===== src/rtl/sipo_pkg.sv =====
// -----------------------------------------------------------------------------
// sipo_pkg
//   Definitions shared by the serial-in, parallel-out receiver.
//   - SIPO_DEF_WIDTH : default parallel word width
//   - sipo_cnt_w()   : width of the bit counter for a given word width
//   - sipo_cnt_t     : counter type sized for the default width
//   Optional feature macro used by the including files: SIPO_BIT_COUNT_EN.
// -----------------------------------------------------------------------------
package sipo_pkg;

   localparam int SIPO_DEF_WIDTH = 42;

   // A counter must hold the values 0 .. width-1. Never go below one bit.
   function automatic int sipo_cnt_w(input int width);
      return (width > 1) ? $clog2(width) : 1;
   endfunction

   typedef logic [sipo_cnt_w(SIPO_DEF_WIDTH)-1:0] sipo_cnt_t;

endpackage


===== src/rtl/sipo_bit_counter.sv =====
// -----------------------------------------------------------------------------
// sipo_bit_counter
//   Modulo-WIDTH counter of captured bits, with a registered one-cycle wrap
//   pulse raised on the edge that takes the count from WIDTH-1 back to 0.
//   Used by sipo only when SIPO_BIT_COUNT_EN is defined.
// Ports
//   clk   in   rising-edge clock
//   rst   in   asynchronous, active-high reset
//   en    in   count enable (one captured bit)
//   cnt   out  [CW-1:0] bits captured in the current word
//   wrap  out  one-cycle pulse on the edge that completes a word
// -----------------------------------------------------------------------------
module sipo_bit_counter
   import sipo_pkg::*;
#(
   parameter  int WIDTH = SIPO_DEF_WIDTH,
   localparam int CW    = sipo_cnt_w(WIDTH)
) (
   input  logic          clk,
   input  logic          rst,
   input  logic          en,
   output logic [CW-1:0] cnt,
   output logic          wrap
);

   logic [CW-1:0] cnt_q, cnt_d;
   logic          wrap_q, wrap_d;

   always_comb begin
      // NOTE: every output of this block gets a default first, so no branch
      // can leave a value unassigned and infer a latch.
      cnt_d  = cnt_q;
      wrap_d = 1'b0;
      if (en) begin
         if (cnt_q == CW'(WIDTH - 1)) begin
            cnt_d  = '0;
            wrap_d = 1'b1;
         end else begin
            cnt_d  = cnt_q + CW'(1);
         end
      end
   end

   always_ff @(posedge clk or posedge rst) begin
      // NOTE: non-blocking assignments so every flop samples pre-edge values.
      if (rst) begin
         cnt_q  <= '0;
         wrap_q <= 1'b0;
      end else begin
         cnt_q  <= cnt_d;
         wrap_q <= wrap_d;
      end
   end

   assign cnt  = cnt_q;
   assign wrap = wrap_q;

endmodule


===== src/rtl/sipo.sv =====
// -----------------------------------------------------------------------------
// sipo
//   Serial-in, parallel-out shift register. One serial bit is captured on each
//   rising clk edge with load=1; a word arrives MSB first and ends up with its
//   first bit at data_out[WIDTH-1]. Loading past WIDTH bits keeps a sliding
//   window of the most recent WIDTH bits.
// Configuration
//   SIPO_BIT_COUNT_EN : adds bit_cnt / word_vld, driven by sipo_bit_counter.
// Ports
//   clk       in   rising-edge clock
//   rst       in   asynchronous, active-high reset
//   load      in   shift enable
//   data_in   in   serial bit, ignored when load=0
//   data_out  out  [WIDTH-1:0] shift-register contents (straight from flops)
//   bit_cnt   out  [CW-1:0] bits captured in current word (optional)
//   word_vld  out  one-cycle pulse when a word completes (optional)
// -----------------------------------------------------------------------------
module sipo
   import sipo_pkg::*;
#(
   parameter  int WIDTH = SIPO_DEF_WIDTH
`ifdef SIPO_BIT_COUNT_EN
   ,
   localparam int CW    = sipo_cnt_w(WIDTH)
`endif
) (
   input  logic             clk,
   input  logic             rst,
   input  logic             load,
   input  logic             data_in,
`ifdef SIPO_BIT_COUNT_EN
   output logic [CW-1:0]    bit_cnt,
   output logic             word_vld,
`endif
   output logic [WIDTH-1:0] data_out
);

   generate
      if (WIDTH < 2) begin : g_width_check
         $fatal(1, "sipo: WIDTH must be >= 2, got %0d", WIDTH);
      end
   endgenerate

   logic [WIDTH-1:0] data_q;

   // New bits enter at bit 0 and age toward the MSB; the oldest bit falls off
   // the top on every shift. data_in is not looked at when load=0.
   always_ff @(posedge clk or posedge rst) begin
      if (rst) begin
         data_q <= '0;
      end else if (load) begin
         data_q <= {data_q[WIDTH-2:0], data_in};
      end
   end

   assign data_out = data_q;

`ifdef SIPO_BIT_COUNT_EN
   sipo_bit_counter #(
      .WIDTH (WIDTH)
   ) u_bit_counter (
      .clk  (clk),
      .rst  (rst),
      .en   (load),
      .cnt  (bit_cnt),
      .wrap (word_vld)
   );
`endif

endmodule


===== config.mk =====
export PLATFORM = ihp-sg13g2
export DESIGN_NAME = sipo
export DESIGN_NICKNAME = d
export VERILOG_FILES = /design/src/rtl/sipo_pkg.sv /design/src/rtl/sipo_bit_counter.sv /design/src/rtl/sipo.sv
export SDC_FILE = /design/constraint.sdc
export NUM_CORES = 1
export LEC_CHECK = 0
export ABC_AREA = 1
export BUFFER_PORTS_ARGS = -buffer_cell sg13g2_buf_2
export CAP_MARGIN = 20
export CORE_MARGIN = 20
export CORE_UTILIZATION = 55
export CTS_BUF_LIST = sg13g2_buf_16
export DETAILED_ROUTE_END_ITERATION = 6
export PLACE_DENSITY = 0.84
export SLEW_MARGIN = 0
export SYNTH_ARGS = -nofsm -noshare
export SYNTH_HDL_FRONTEND = slang
export SYNTH_HIERARCHICAL = 1
export SYNTH_SLANG_ARGS = --single-unit

===== constraint.sdc =====
create_clock -name clk -period 3.4 [get_ports clk]
set_input_delay 0.85 -clock clk [delete_from_list [all_inputs] [get_ports clk]]
set_output_delay 0.85 -clock clk [all_outputs]
set_load 0.1 [all_outputs]

==> impl_table.tex, run 1 <==
\begin{tabular}{lr}
\hline
Metric & Value \\
\hline
\multicolumn{2}{l}{\textbf{Routing}} \\
Vias post-DR & $\sim$1200 \\
Metal2 Wirelength & 3110 µm \\
First-pass iteration count of the detailed router & 4 \\
Routed wire length & around 5500 µm \\
Antenna-violating nets left & 0 \\
Total length of routed Metal3 wires & 2350 µm \\
Count of routing violations after the opening detailed-route iteration & 57 \\
WL/cell & 22.1 µm \\
Detail-routed via count per cell & 5.00 \\
Drt drc & 0 \\
Metal4 wire len & 17 µm \\
\multicolumn{2}{l}{\textbf{Floorplan}} \\
Count of pins on the block boundary & 46 \\
Core ar. & 6100 µm² \\
Die Y & 121 µm \\
Num tapcells & 0 \\
Row count & 20 \\
Full die area & 14700 µm² \\
Effective utilization at floorplan & 59.4\% \\
Chip Width & roughly 120 µm \\
\multicolumn{2}{l}{\textbf{STA}} \\
Achievable Freq & 0.613 GHz \\
Max-slew headroom & between 90 and 100\% \\
Setup Total Neg Slack & 0 ns \\
Pins over their fanout limit & 0 \\
Clk\_skew & around 0.0022 ns \\
Final Cycle Share & 48.0\% \\
Setup repair after global routing missed its margin & no \\
Worst-Margin Slew & 0.242 ns \\
Finish-stage setup viols & 0 \\
Number of failing hold endpoints at the final stage & 0 \\
Tmin final & around 1.6 ns \\
Setup slack after layout & 1.77 ns \\
Max Slew Vio Count & 0 \\
Final Hold Slack & between 0.2 and 0.3 ns \\
\multicolumn{2}{l}{\textbf{Global route}} \\
Largest net degree at the start of global routing & 9 \\
Vias in the first global route & 1314 \\
Global-route wire length before repair & $\sim$9000 µm \\
Remaining Overflow, GRT & 0 \\
GRT Total Usage & under 10\% \\
Number of antenna violations at the first check in global routing & 0 \\
\multicolumn{2}{l}{\textbf{CTS}} \\
Count of buffers added by post-CTS timing repair for setup & 0 \\
Buffer cell driving the clock tree root & buf\_16 \\
Cts repair resizes & 0 \\
Later-pin clock latency in the skew report & 0.16 ns \\
Number of hold buffers added after cts & 0 \\
Total clock buffers created by CTS & 9 \\
CTS tree & done \\
Maximum count of clock buffers along a single path & 2 \\
\# clock sinks & 42 \\
Clk pin slew, worst setup/hold paths & about 0.020 ns \\
Level count of the clock H-tree & 3 \\
\multicolumn{2}{l}{\textbf{Synth}} \\
Most instantiated cells after synthesis & nand2\_2 (80), nand2\_1 (46), dfrbpq\_1 (42) \\
Predominant post-synthesis flop cell & dfrbpq\_1 \\
Number of nets produced by synthesis & between 150 and 200 \\
Cell types occupying the most area after synthesis & dfrbpq\_1 (57\%), nand2\_2 (24\%), nand2\_1 (9.2\%) \\
Count of unique library cells instantiated by Yosys & 7 \\
Share of Yosys cell area claimed by the top area cell type & 56.8\% \\
Cell type with the highest aggregate area in the netlist & dfrbpq\_1 \\
Warnings from Yosys & 3 \\
Cell with the most instances after synthesis & nand2\_2 \\
Mean cell area of the mapped netlist & a little over 20 µm² \\
FF+latch count, synth & 42 \\
Post-synthesis instance area & between 3000 and 4000 µm² \\
Post-synthesis sequential area ratio & 56.8\% \\
Number of instances in the synthesized netlist & approximately 180 \\
\multicolumn{2}{l}{\textbf{Power}} \\
Power density over cell area & about 380 nW/µm² \\
Standby leakage power & 148 nW \\
IR drop worst, VDD & 2.57 mV \\
Overall Power & between 1.5 and 2 mW \\
\multicolumn{2}{l}{\textbf{Critical path}} \\
Critical path required time & 3.39 ns \\
Startpoint of the lowest-slack register-to-register path & data\_out[39] \\
Critical path's top delay family & buffers and inverters \\
Number of cells on the worst reg-to-reg path & 2 \\
Worst Setup Start Kind & primary input \\
Worst stage delay on the critical path & 0.23 ns \\
Setup Crit Path Kind & primary input to asynchronous set/reset pin \\
Library cell appearing most often on the critical path & buf\_1 \\
Endpoint type of the worst setup path & asynchronous set/reset pin \\
RR Endpoint & data\_out[40] \\
Logic depth of the worst setup path including buffers & 5 \\
Flop2flop setup slack & slightly below 3 ns \\
Crit-path cells & buf\_2 -> inv\_1 -> buf\_1 -> buf\_1 -> buf\_1 \\
Slowest cell on the critical path & buf\_1 \\
Number of buffers and inverters on the critical path & 5 \\
Data arrival time at the worst-slack endpoint & 1.62 ns \\
Critical path peak fanout & 8 \\
\multicolumn{2}{l}{\textbf{Hold path}} \\
Worst min-delay path category & register to register \\
Worst hold path stage count & 2 \\
Origin of the worst min-delay path & data\_out[41] \\
Worst Hold Endpoint & data\_out[41] \\
\multicolumn{2}{l}{\textbf{Finish}} \\
Net count reported at finish & between 200 and 250 \\
Antenna cells & 0 \\
Area of all placed cells without fillers & about 4300 µm² \\
Number of flip-flops in the largest register & 42 \\
Area growth from synthesis to layout & 18.2\% \\
Share of final-layout standard cells stronger than drive strength 1 & between 50 and 60\% \\
\multicolumn{2}{l}{\textbf{Outcome}} \\
Outcome & complete, no violations \\
\multicolumn{2}{l}{\textbf{Placed design}} \\
Final weighted congestion in routability-driven placement & 0.500 \\
Worst slack at placement & $\sim$1.6 ns \\
Input/output buffers & 45 \\
Sum of net half-perimeters after detailed placement & 4200 µm \\
Instance area after placement & 3840 µm² \\
\multicolumn{2}{l}{\textbf{Run}} \\
Number of max-cap violations & 0 \\
\hline
\end{tabular}
[placed cells by master, fill, tap and decap left out]
master,count
nand2_2,80
nand2_1,46
buf_2,45
dfrbpq_1,42
buf_1,18
buf_16,9
inv_1,7
inv_16,1
[logic make-up (layout without fill, tap and decap cells)]
kind of cell / Yosys count / count (layout) / synth area share (%)
AND/OR/NAND/NOR: 126 / 126 / 33.2
flip-flops: 42 / 42 / 56.8
buffers and inverters: 11 / 80 / 9.96
[final cells by class]
cell class	count	area, µm²
Timing Repair Buffer	63	539
Fill cell	285	1810
Clock buffer	9	408
Clock inverter	6	32.7
Multi-Input combinational cell	126	1200
Sequential cell	42	2060
Inverter	2	39.9
[layer usage]
metal | GRT usage (%) | part of all wire (%)
Metal2 | 14.6 | 57
Metal3 | 8.30 | 43
Metal4 | 0 | 0.31
Metal5 | 0 | 0
[worst max path at each step]
stage	startpoint	endpoint	slack [ns]
2_1_floorplan	rst	data_out[0]	1.61
3_3_place_gp	rst	data_out[7]	1.62
3_5_place_dp	rst	data_out[6]	1.57
4_1_cts	rst	data_out[6]	1.76
5_1_grt	rst	data_out[6]	1.69
6_report	rst	data_out[6]	1.77
[per-stage QoR]
| step | util [%] | instances |
|---|---|---|
| 3_5_place_dp | 63.0 | 233 |
| 5_1_grt | 70.2 | 248 |
| 6_report | 70.2 | 248 |
| 3_3_place_gp | 63.0 | 233 |
| 4_1_cts | 70.2 | 248 |
| 2_1_floorplan | - | 179 |
[where the power goes]
part	total (mW)	internal, mW	switching, mW
combinational	0.290	0.0561	0.234
sequential	0.775	0.744	0.0310
clock	0.542	0.389	0.153
[worst min-delay path, stage by stage, from the launching register on]
cell and delay (ns):
dfrbpq_1 0.18, nand2_2 0.04, nand2_2 0.03
Power figures use the tool's default switching activity.
==> run 2: changes to the inputs <==
--- a/config.mk
+++ b/config.mk
@@ -5,14 +5,14 @@
 export SDC_FILE = /design/constraint.sdc
 export NUM_CORES = 1
 export LEC_CHECK = 0
-export ABC_AREA = 1
+export ABC_AREA = 0
 export BUFFER_PORTS_ARGS = -buffer_cell sg13g2_buf_2
 export CAP_MARGIN = 20
 export CORE_MARGIN = 20
-export CORE_UTILIZATION = 55
+export CORE_UTILIZATION = 47
 export CTS_BUF_LIST = sg13g2_buf_16
 export DETAILED_ROUTE_END_ITERATION = 6
-export PLACE_DENSITY = 0.84
+export PLACE_DENSITY = 0.79
 export SLEW_MARGIN = 0
 export SYNTH_ARGS = -nofsm -noshare
 export SYNTH_HDL_FRONTEND = slang
==> constraint.sdc (replaced) <==
create_clock -name clk -period 1.38 [get_ports clk]
set_input_delay 0.345 -clock clk [delete_from_list [all_inputs] [get_ports clk]]
set_output_delay 0.345 -clock clk [all_outputs]
set_load 0.1 [all_outputs]
==> impl_table.tex, run 2 <==
\begin{tabular}{lr}
\hline
Metric & Value \\
\hline
\multicolumn{2}{l}{\textbf{Routing}} \\
First-pass iteration count of the detailed router & 4 (unchanged) \\
Metal4 wire len & 18 µm (+5.9\%) \\
Count of routing violations after the opening detailed-route iteration & 10 (-82\%) \\
Antenna-violating nets left & 0 (unchanged) \\
Total length of routed Metal3 wires & 2040 µm (-13\%) \\
WL/cell & 29.3 µm (+33\%) \\
Drt drc & 0 (unchanged) \\
Routed wire length & 4570 µm (-17\%) \\
Metal2 Wirelength & 2510 µm (-19\%) \\
Vias post-DR & 859 (-31\%) \\
Detail-routed via count per cell & 5.51 (+10\%) \\
Uppermost routed layer & Metal4 \\
\multicolumn{2}{l}{\textbf{Placed design}} \\
Final weighted congestion in routability-driven placement & 0.528 (+5.7\%) \\
Cell total after placement & 141 (-39\%) \\
Input/output buffers & 45 (unchanged) \\
Sum of net half-perimeters after detailed placement & 3520 µm (-16\%) \\
\multicolumn{2}{l}{\textbf{Floorplan}} \\
Die Y & 121 µm (-0.44\%) \\
Core ar. & 6060 µm² (-0.60\%) \\
Effective utilization at floorplan & 50.4\% (-9.0 points) \\
Chip Width & 121 µm (-0.44\%) \\
Num tapcells & 0 (unchanged) \\
Row count & 20 (unchanged) \\
Count of pins on the block boundary & 46 (unchanged) \\
Full die area & 14600 µm² (-0.88\%) \\
\multicolumn{2}{l}{\textbf{Synth}} \\
Share of cell area taken by muxes after synthesis & 25.1\% (+25 points) \\
Post-synthesis instance area & 3060 µm² (-16\%) \\
Most instantiated cells after synthesis & dfrbpq\_1 (42), mux2\_1 (40), buf\_16 (5) \\
Count of unique library cells instantiated by Yosys & 5 (-2) \\
Main combinational cell family by area after synthesis & multiplexers \\
Number of nets produced by synthesis & 94 (-49\%) \\
Area share of and/or/nand/nor cells after synthesis & 0\% (-33 points) \\
Predominant post-synthesis flop cell & dfrbpq\_1 \\
Cell types occupying the most area after synthesis & dfrbpq\_1 (67\%), mux2\_1 (24\%), buf\_16 (7.4\%) \\
Cell type with the highest aggregate area in the netlist & dfrbpq\_1 \\
Cell with the most instances after synthesis & dfrbpq\_1 \\
FF+latch count, synth & 42 (unchanged) \\
Number of instances in the synthesized netlist & 90 (-50\%) \\
Warnings from Yosys & 3 (unchanged) \\
Mean cell area of the mapped netlist & 33.9 µm² (+68\%) \\
Fraction of synthesized cell area in xor and xnor cells & 0\% (unchanged) \\
Share of Yosys cell area claimed by the top area cell type & 67.3\% (+11 points) \\
Compound-gate portion of the synthesized area & 0\% (unchanged) \\
Post-synthesis sequential area ratio & 67.3\% (+11 points) \\
\multicolumn{2}{l}{\textbf{Power}} \\
IR drop worst, VDD & 6.57 mV (+160\%) \\
Int Power & 3.49 mW (+190\%) \\
Power density over cell area & 1420 nW/µm² (+280\%) \\
Power dissipated by switching net loads & 1.92 mW (+360\%) \\
Clk pwr share & 24.6\% (-9.1 points) \\
Share of power burned in registers & 42.6\% (-5.6 points) \\
Standby leakage power & 173 nW (+16\%) \\
Fraction of power consumed by combinational cells & 32.7\% (+15 points) \\
Switching power share of the total & 35.5\% (+9.6 points) \\
\multicolumn{2}{l}{\textbf{STA}} \\
Setup repair after global routing missed its margin & no \\
Achievable Freq & 1.06 GHz \\
Pins over their fanout limit & 0 (unchanged) \\
Clk\_skew & 0.000941 ns (-0.00127 ns) \\
Final Hold Slack & 0.320 ns (+0.0368 ns) \\
Final Cycle Share & 68.1\% \\
Number of failing hold endpoints at the final stage & 0 (unchanged) \\
Tmin final & 0.940 ns \\
Setup Total Neg Slack & 0 ns (unchanged) \\
Worst-Margin Slew & 0.221 ns (-0.0208 ns) \\
Max Slew Vio Count & 0 (unchanged) \\
Max-slew headroom & 91.2\% (+0.83 points) \\
Finish-stage setup viols & 0 (unchanged) \\
\multicolumn{2}{l}{\textbf{CTS}} \\
Buffer cell driving the clock tree root & buf\_16 \\
Total clock buffers created by CTS & 9 (unchanged) \\
Later-pin clock latency in the skew report & 0.16 ns (about the same) \\
Maximum count of clock buffers along a single path & 2 (unchanged) \\
Level count of the clock H-tree & 3 (unchanged) \\
Cts repair resizes & 0 (unchanged) \\
CTS tree & done \\
Number of hold buffers added after cts & 0 (unchanged) \\
Count of buffers added by post-CTS timing repair for setup & 0 (unchanged) \\
Clk pin slew, worst setup/hold paths & 0.02 ns (about the same) \\
\# clock sinks & 42 (unchanged) \\
\multicolumn{2}{l}{\textbf{Finish}} \\
Highest-count cells in the layout ignoring fill and taps & buf\_2 (51), dfrbpq\_1 (42), mux2\_1 (40), buf\_16 (9), inv\_1 (7) \\
Area growth from synthesis to layout & 24.9\% \\
Fin util & 63.0\% (-7.3 points) \\
Antenna cells & 0 (unchanged) \\
Count of fill cells added during filler insertion & 290 (+1.8\%) \\
Leading cell type in the layout, fill and taps excluded & buf\_2 \\
Number of flip-flops in the largest register & 42 (unchanged) \\
Net count reported at finish & 156 (-37\%) \\
Fin cells & 156 (-37\%) \\
Share of final-layout standard cells stronger than drive strength 1 & 42.3\% (-12 points) \\
\multicolumn{2}{l}{\textbf{Critical path}} \\
Endpoint type of the worst setup path & register \\
Setup Crit Path Kind & primary input to register \\
Data arrival time at the worst-slack endpoint & 0.98 ns (-0.64 ns) \\
Worst Setup Start Kind & primary input \\
Critical path peak fanout & 8 (unchanged) \\
Critical path required time & 1.42 ns (-1.97 ns) \\
\multicolumn{2}{l}{\textbf{Outcome}} \\
Outcome & complete, no violations \\
\multicolumn{2}{l}{\textbf{Run}} \\
Number of max-cap violations & 0 (unchanged) \\
\multicolumn{2}{l}{\textbf{Global route}} \\
Remaining Overflow, GRT & 0 (unchanged) \\
Number of antenna violations at the first check in global routing & 0 (unchanged) \\
GRT Total Usage & 4.78\% (-0.76 points) \\
Vias in the first global route & 1002 (-24\%) \\
Global-route wire length before repair & 7090 µm (-19\%) \\
Largest net degree at the start of global routing & 9 (unchanged) \\
\multicolumn{2}{l}{\textbf{Hold path}} \\
Worst min-delay path category & register to register \\
\hline
\end{tabular}
-- run 2: logic make-up after synthesis --
group / count (synthesis)
buffers and inverters: 6
DFF: 42
muxes: 42
-- run 2: worst paths after layout --
| path | startpoint | end | slack [ns] | cells after the start |
|---|---|---|---|---|
| worst max-delay path | load | data_out[16] | 0.44 | 4 |
| worst min-delay path | data_out[41] | data_out[41] | 0.32 | 1 |
| worst max register to register | data_out[17] | data_out[17] | 0.94 | 1 |
| worst min register to register | data_out[41] | data_out[41] | 0.32 | 1 |
| max in group asynchronous | rst | data_out[12] | 0.49 | 4 |
| min in group asynchronous | rst | data_out[27] | 0.52 | 2 |
-- run 2: worst max-delay path, cell delays in order --
cell and delay (ns):
buf_2 0.11, buf_2 0.16, buf_2 0.17, mux2_2 0.20
-- run 2: final cells by class --
type,count,area [µm²],area share [%]
inverters,1,5.44,0.143
clock buffers,9,408,10.7
repair buffers,56,546,14.3
multi-input cells,42,766,20.1
flip-flops and latches,42,2060,53.9
clock inverters,6,32.7,0.856
-- run 2: power groups by stage --
stage | Clock, mW | Sequential [mW] | Combinational (mW)
after floorplan | 0 | 3.50 | 0.266
after global placement | 0 | 2.31 | 1.79
after detailed placement | 0 | 2.33 | 1.79
after CTS | 1.35 | 2.32 | 1.80
after global routing | 1.40 | 2.35 | 1.83
final | 1.33 | 2.30 | 1.77
-- run 2: per-stage QoR --
step | power [mW] | cell area (µm²) | setup WS [ns]
4_1_cts | 5.46 | 3820 | 0.424
3_3_place_gp | 4.09 | 3370 | 0.281
3_5_place_dp | 4.12 | 3370 | 0.267
6_report | 5.41 | 3820 | 0.440
5_1_grt | 5.58 | 3820 | 0.399
2_1_floorplan | 3.76 | 3060 | 0.0950
-- run 2: routing by layer --
metal   track usage, %  vias to the layer above
Metal4               0                        0
Metal1               -                      481
Metal5               0                        -
Metal3            7.58                        2
Metal2            12.1                      376
==> run 3: changes to the inputs <==
--- a/config.mk
+++ b/config.mk
@@ -5,11 +5,11 @@
 export SDC_FILE = /design/constraint.sdc
 export NUM_CORES = 1
 export LEC_CHECK = 0
-export ABC_AREA = 0
+export ABC_AREA = 1
 export BUFFER_PORTS_ARGS = -buffer_cell sg13g2_buf_2
 export CAP_MARGIN = 20
 export CORE_MARGIN = 20
-export CORE_UTILIZATION = 47
+export CORE_UTILIZATION = 49
 export CTS_BUF_LIST = sg13g2_buf_16
 export DETAILED_ROUTE_END_ITERATION = 6
 export PLACE_DENSITY = 0.79
==> constraint.sdc (replaced) <==
create_clock -name clk -period 0.8 [get_ports clk]
set_input_delay 0.2 -clock clk [delete_from_list [all_inputs] [get_ports clk]]
set_output_delay 0.2 -clock clk [all_outputs]
set_load 0.1 [all_outputs]
==> impl_table.tex, run 3 (synthesis gave the netlist of run 1 again) <==
\begin{tabular}{lr}
\hline
Metric & Value \\
\hline
\multicolumn{2}{l}{\textbf{Outcome}} \\
Outcome & complete, no violations \\
\multicolumn{2}{l}{\textbf{Global route}} \\
Metal2 usage & 14.0\% (+1.9 points) \\
Global-route wire length before repair & 9220 µm (+30\%) \\
Remaining Overflow, GRT & 0 (unchanged) \\
Top Usage Layer GRT & Metal2 \\
Number of antenna violations at the first check in global routing & 0 (unchanged) \\
Metal3 track demand over resource in global routing & 8.47\% (+0.89 points) \\
Metal4 capacity usage during global routing & 0\% (unchanged) \\
Largest net degree at the start of global routing & 9 (unchanged) \\
Vias in the first global route & 1404 (+40\%) \\
GRT Total Usage & 5.44\% (+0.66 points) \\
\multicolumn{2}{l}{\textbf{STA}} \\
Pins over their fanout limit & 0 (unchanged) \\
Clk\_skew & 0.00157 ns (+0.000633 ns) \\
Finish-stage setup viols & 0 (unchanged) \\
Max Slew Vio Count & 0 (unchanged) \\
Number of failing hold endpoints at the final stage & 0 (unchanged) \\
Tmin final & 0.775 ns \\
Final Hold Slack & 0.221 ns (-0.0990 ns) \\
Final Cycle Share & 96.8\% \\
Achievable Freq & roughly 1.3 GHz \\
Max-slew headroom & 91.5\% (+0.30 points) \\
Worst-Margin Slew & 0.213 ns (-0.00740 ns) \\
\multicolumn{2}{l}{\textbf{Routing}} \\
First-pass iteration count of the detailed router & 4 (unchanged) \\
Drt drc & 0 (unchanged) \\
WL/cell & 22.4 µm (-24\%) \\
Vias post-DR & 1289 (+50\%) \\
Count of routing violations after the opening detailed-route iteration & 65 (+55) \\
Antenna-violating nets left & 0 (unchanged) \\
Detail-routed via count per cell & 5.07 (-7.8\%) \\
Routed wire length & 5680 µm (+24\%) \\
\multicolumn{2}{l}{\textbf{Hold path}} \\
Worst hold path stage count & 3 (+2) \\
Origin of the worst min-delay path & data\_in \\
Worst min-delay path category & primary input to register \\
Worst Hold Endpoint & data\_out[0] \\
\multicolumn{2}{l}{\textbf{Placed design}} \\
Input/output buffers & 45 (unchanged) \\
Final weighted congestion in routability-driven placement & 0.519 (-1.7\%) \\
Sum of net half-perimeters after detailed placement & 4290 µm (+22\%) \\
Instance area after placement & 4020 µm² (+19\%) \\
\multicolumn{2}{l}{\textbf{CTS}} \\
CTS tree & done \\
Level count of the clock H-tree & 3 (unchanged) \\
\# clock sinks & 42 (unchanged) \\
Clk pin slew, worst setup/hold paths & 0.02 ns (about the same) \\
Total clock buffers created by CTS & 9 (unchanged) \\
Number of hold buffers added after cts & 0 (unchanged) \\
Later-pin clock latency in the skew report & 0.16 ns (about the same) \\
Maximum count of clock buffers along a single path & 2 (unchanged) \\
Buffer cell driving the clock tree root & buf\_16 \\
\multicolumn{2}{l}{\textbf{Finish}} \\
Highest-count cells in the layout ignoring fill and taps & nand2\_2 (80), nand2\_1 (46), dfrbpq\_1 (42), buf\_4 (34), buf\_8 (14) \\
Net count reported at finish & 254 (+63\%) \\
Share of final-layout standard cells stronger than drive strength 1 & 58.3\% (+16 points) \\
Area growth from synthesis to layout & 31.7\% \\
Antenna cells & 0 (unchanged) \\
Leading cell type in the layout, fill and taps excluded & nand2\_2 \\
Number of flip-flops in the largest register & 42 (unchanged) \\
Area of all placed cells without fillers & 4770 µm² (+25\%) \\
Count of fill cells added during filler insertion & 335 (+16\%) \\
\multicolumn{2}{l}{\textbf{Floorplan}} \\
Core ar. & 7110 µm² (+17\%) \\
Count of pins on the block boundary & 46 (unchanged) \\
Die Y & 126 µm (+4.4\%) \\
Full die area & 15900 µm² (+9.1\%) \\
Chip Width & 126 µm (+4.4\%) \\
Num tapcells & 0 (unchanged) \\
Effective utilization at floorplan & 51.0\% (+0.58 points) \\
Row count & 22 (+10\%) \\
\multicolumn{2}{l}{\textbf{Critical path}} \\
Flop2flop setup slack & 0.32 ns (-0.62 ns) \\
Worst stage delay on the critical path & 0.22 ns (+0.02 ns) \\
Endpoint type of the worst setup path & primary output \\
Number of cells on the worst reg-to-reg path & 2 (+1) \\
Setup Crit Path Kind & register to primary output \\
Crit-path cells & buf\_4 \\
Critical path's top delay family & flip-flops \\
Worst Setup Start Kind & register \\
Data arrival time at the worst-slack endpoint & 0.57 ns (-0.41 ns) \\
Number of buffers and inverters on the critical path & 1 (-2) \\
RR Endpoint & data\_out[39] \\
Slowest cell on the critical path & dfrbpq\_1 \\
Startpoint of the lowest-slack register-to-register path & data\_out[38] \\
Critical path peak fanout & 3 (-5) \\
Critical path required time & 0.60 ns (-0.82 ns) \\
\multicolumn{2}{l}{\textbf{Power}} \\
IR drop worst, VDD & 13.7 mV (+110\%) \\
Standby leakage power & 196 nW (+13\%) \\
Power density over cell area & 1470 nW/µm² (+3.9\%) \\
\multicolumn{2}{l}{\textbf{Run}} \\
Number of max-cap violations & 0 (unchanged) \\
\hline
\end{tabular}
==> run 3: repair_timing <==
item                                    CTS  global route
endpoints found under the setup margin   36            15
setup buffers                             0             0
gates resized for setup                  36            15
pin swaps                                 0             0
==> run 3: through the flow <==
stage                     utilization (%)  setup TNS [ns]  power [mW]  setup slack [ns]  std cells
after floorplan                         -               0        4.36            0.0447        179
after global routing                 67.2        -0.00262        7.23          -0.00262        254
after global placement               56.6               0        4.59            0.0361        239
after detailed placement             56.6               0        4.60            0.0246        239
after CTS                            65.6               0        7.03          0.000947        254
final                                67.2               0        7.03            0.0254        254
==> run 3: final cells by class <==
type                       instances  area, µm²  area share, %
clock inverter                     6       32.7          0.684
sequential                        42       2060           43.1
timing repair buffer              69       1030           21.6
clock buffer                       9        408           8.55
multi-input combinational        126       1200           25.2
inverter                           2       41.7          0.874
==> run 3: worst max-delay path by stage <==
| stage | start | end | cells after the start |
|---|---|---|---|
| global route | data_out[26] | data_out[26] | 1 |
| global placement | rst | data_out[7] | 3 |
| CTS | data_out[10] | data_out[10] | 1 |
| finish | data_out[5] | data_out[5] | 1 |
| detailed placement | load | data_out[7] | 7 |
| floorplan | rst | data_out[0] | 1 |
==> run 3: where the power goes <==
part / switching [mW] / total, mW / internal [mW]
sequential: 0.150 / 3.31 / 3.16
combinational: 0.998 / 1.41 / 0.413
clock: 0.654 / 2.31 / 1.65
==> run 3: per-layer routing <==
layer   vias to the layer above  part of all wire (%)  wire [µm]
Metal3                        4                    44       2490
Metal2                      565                    56       3180
Metal4                        0                  0.32         18
Metal1                      720                     -          -
Metal5                        -                     0          0
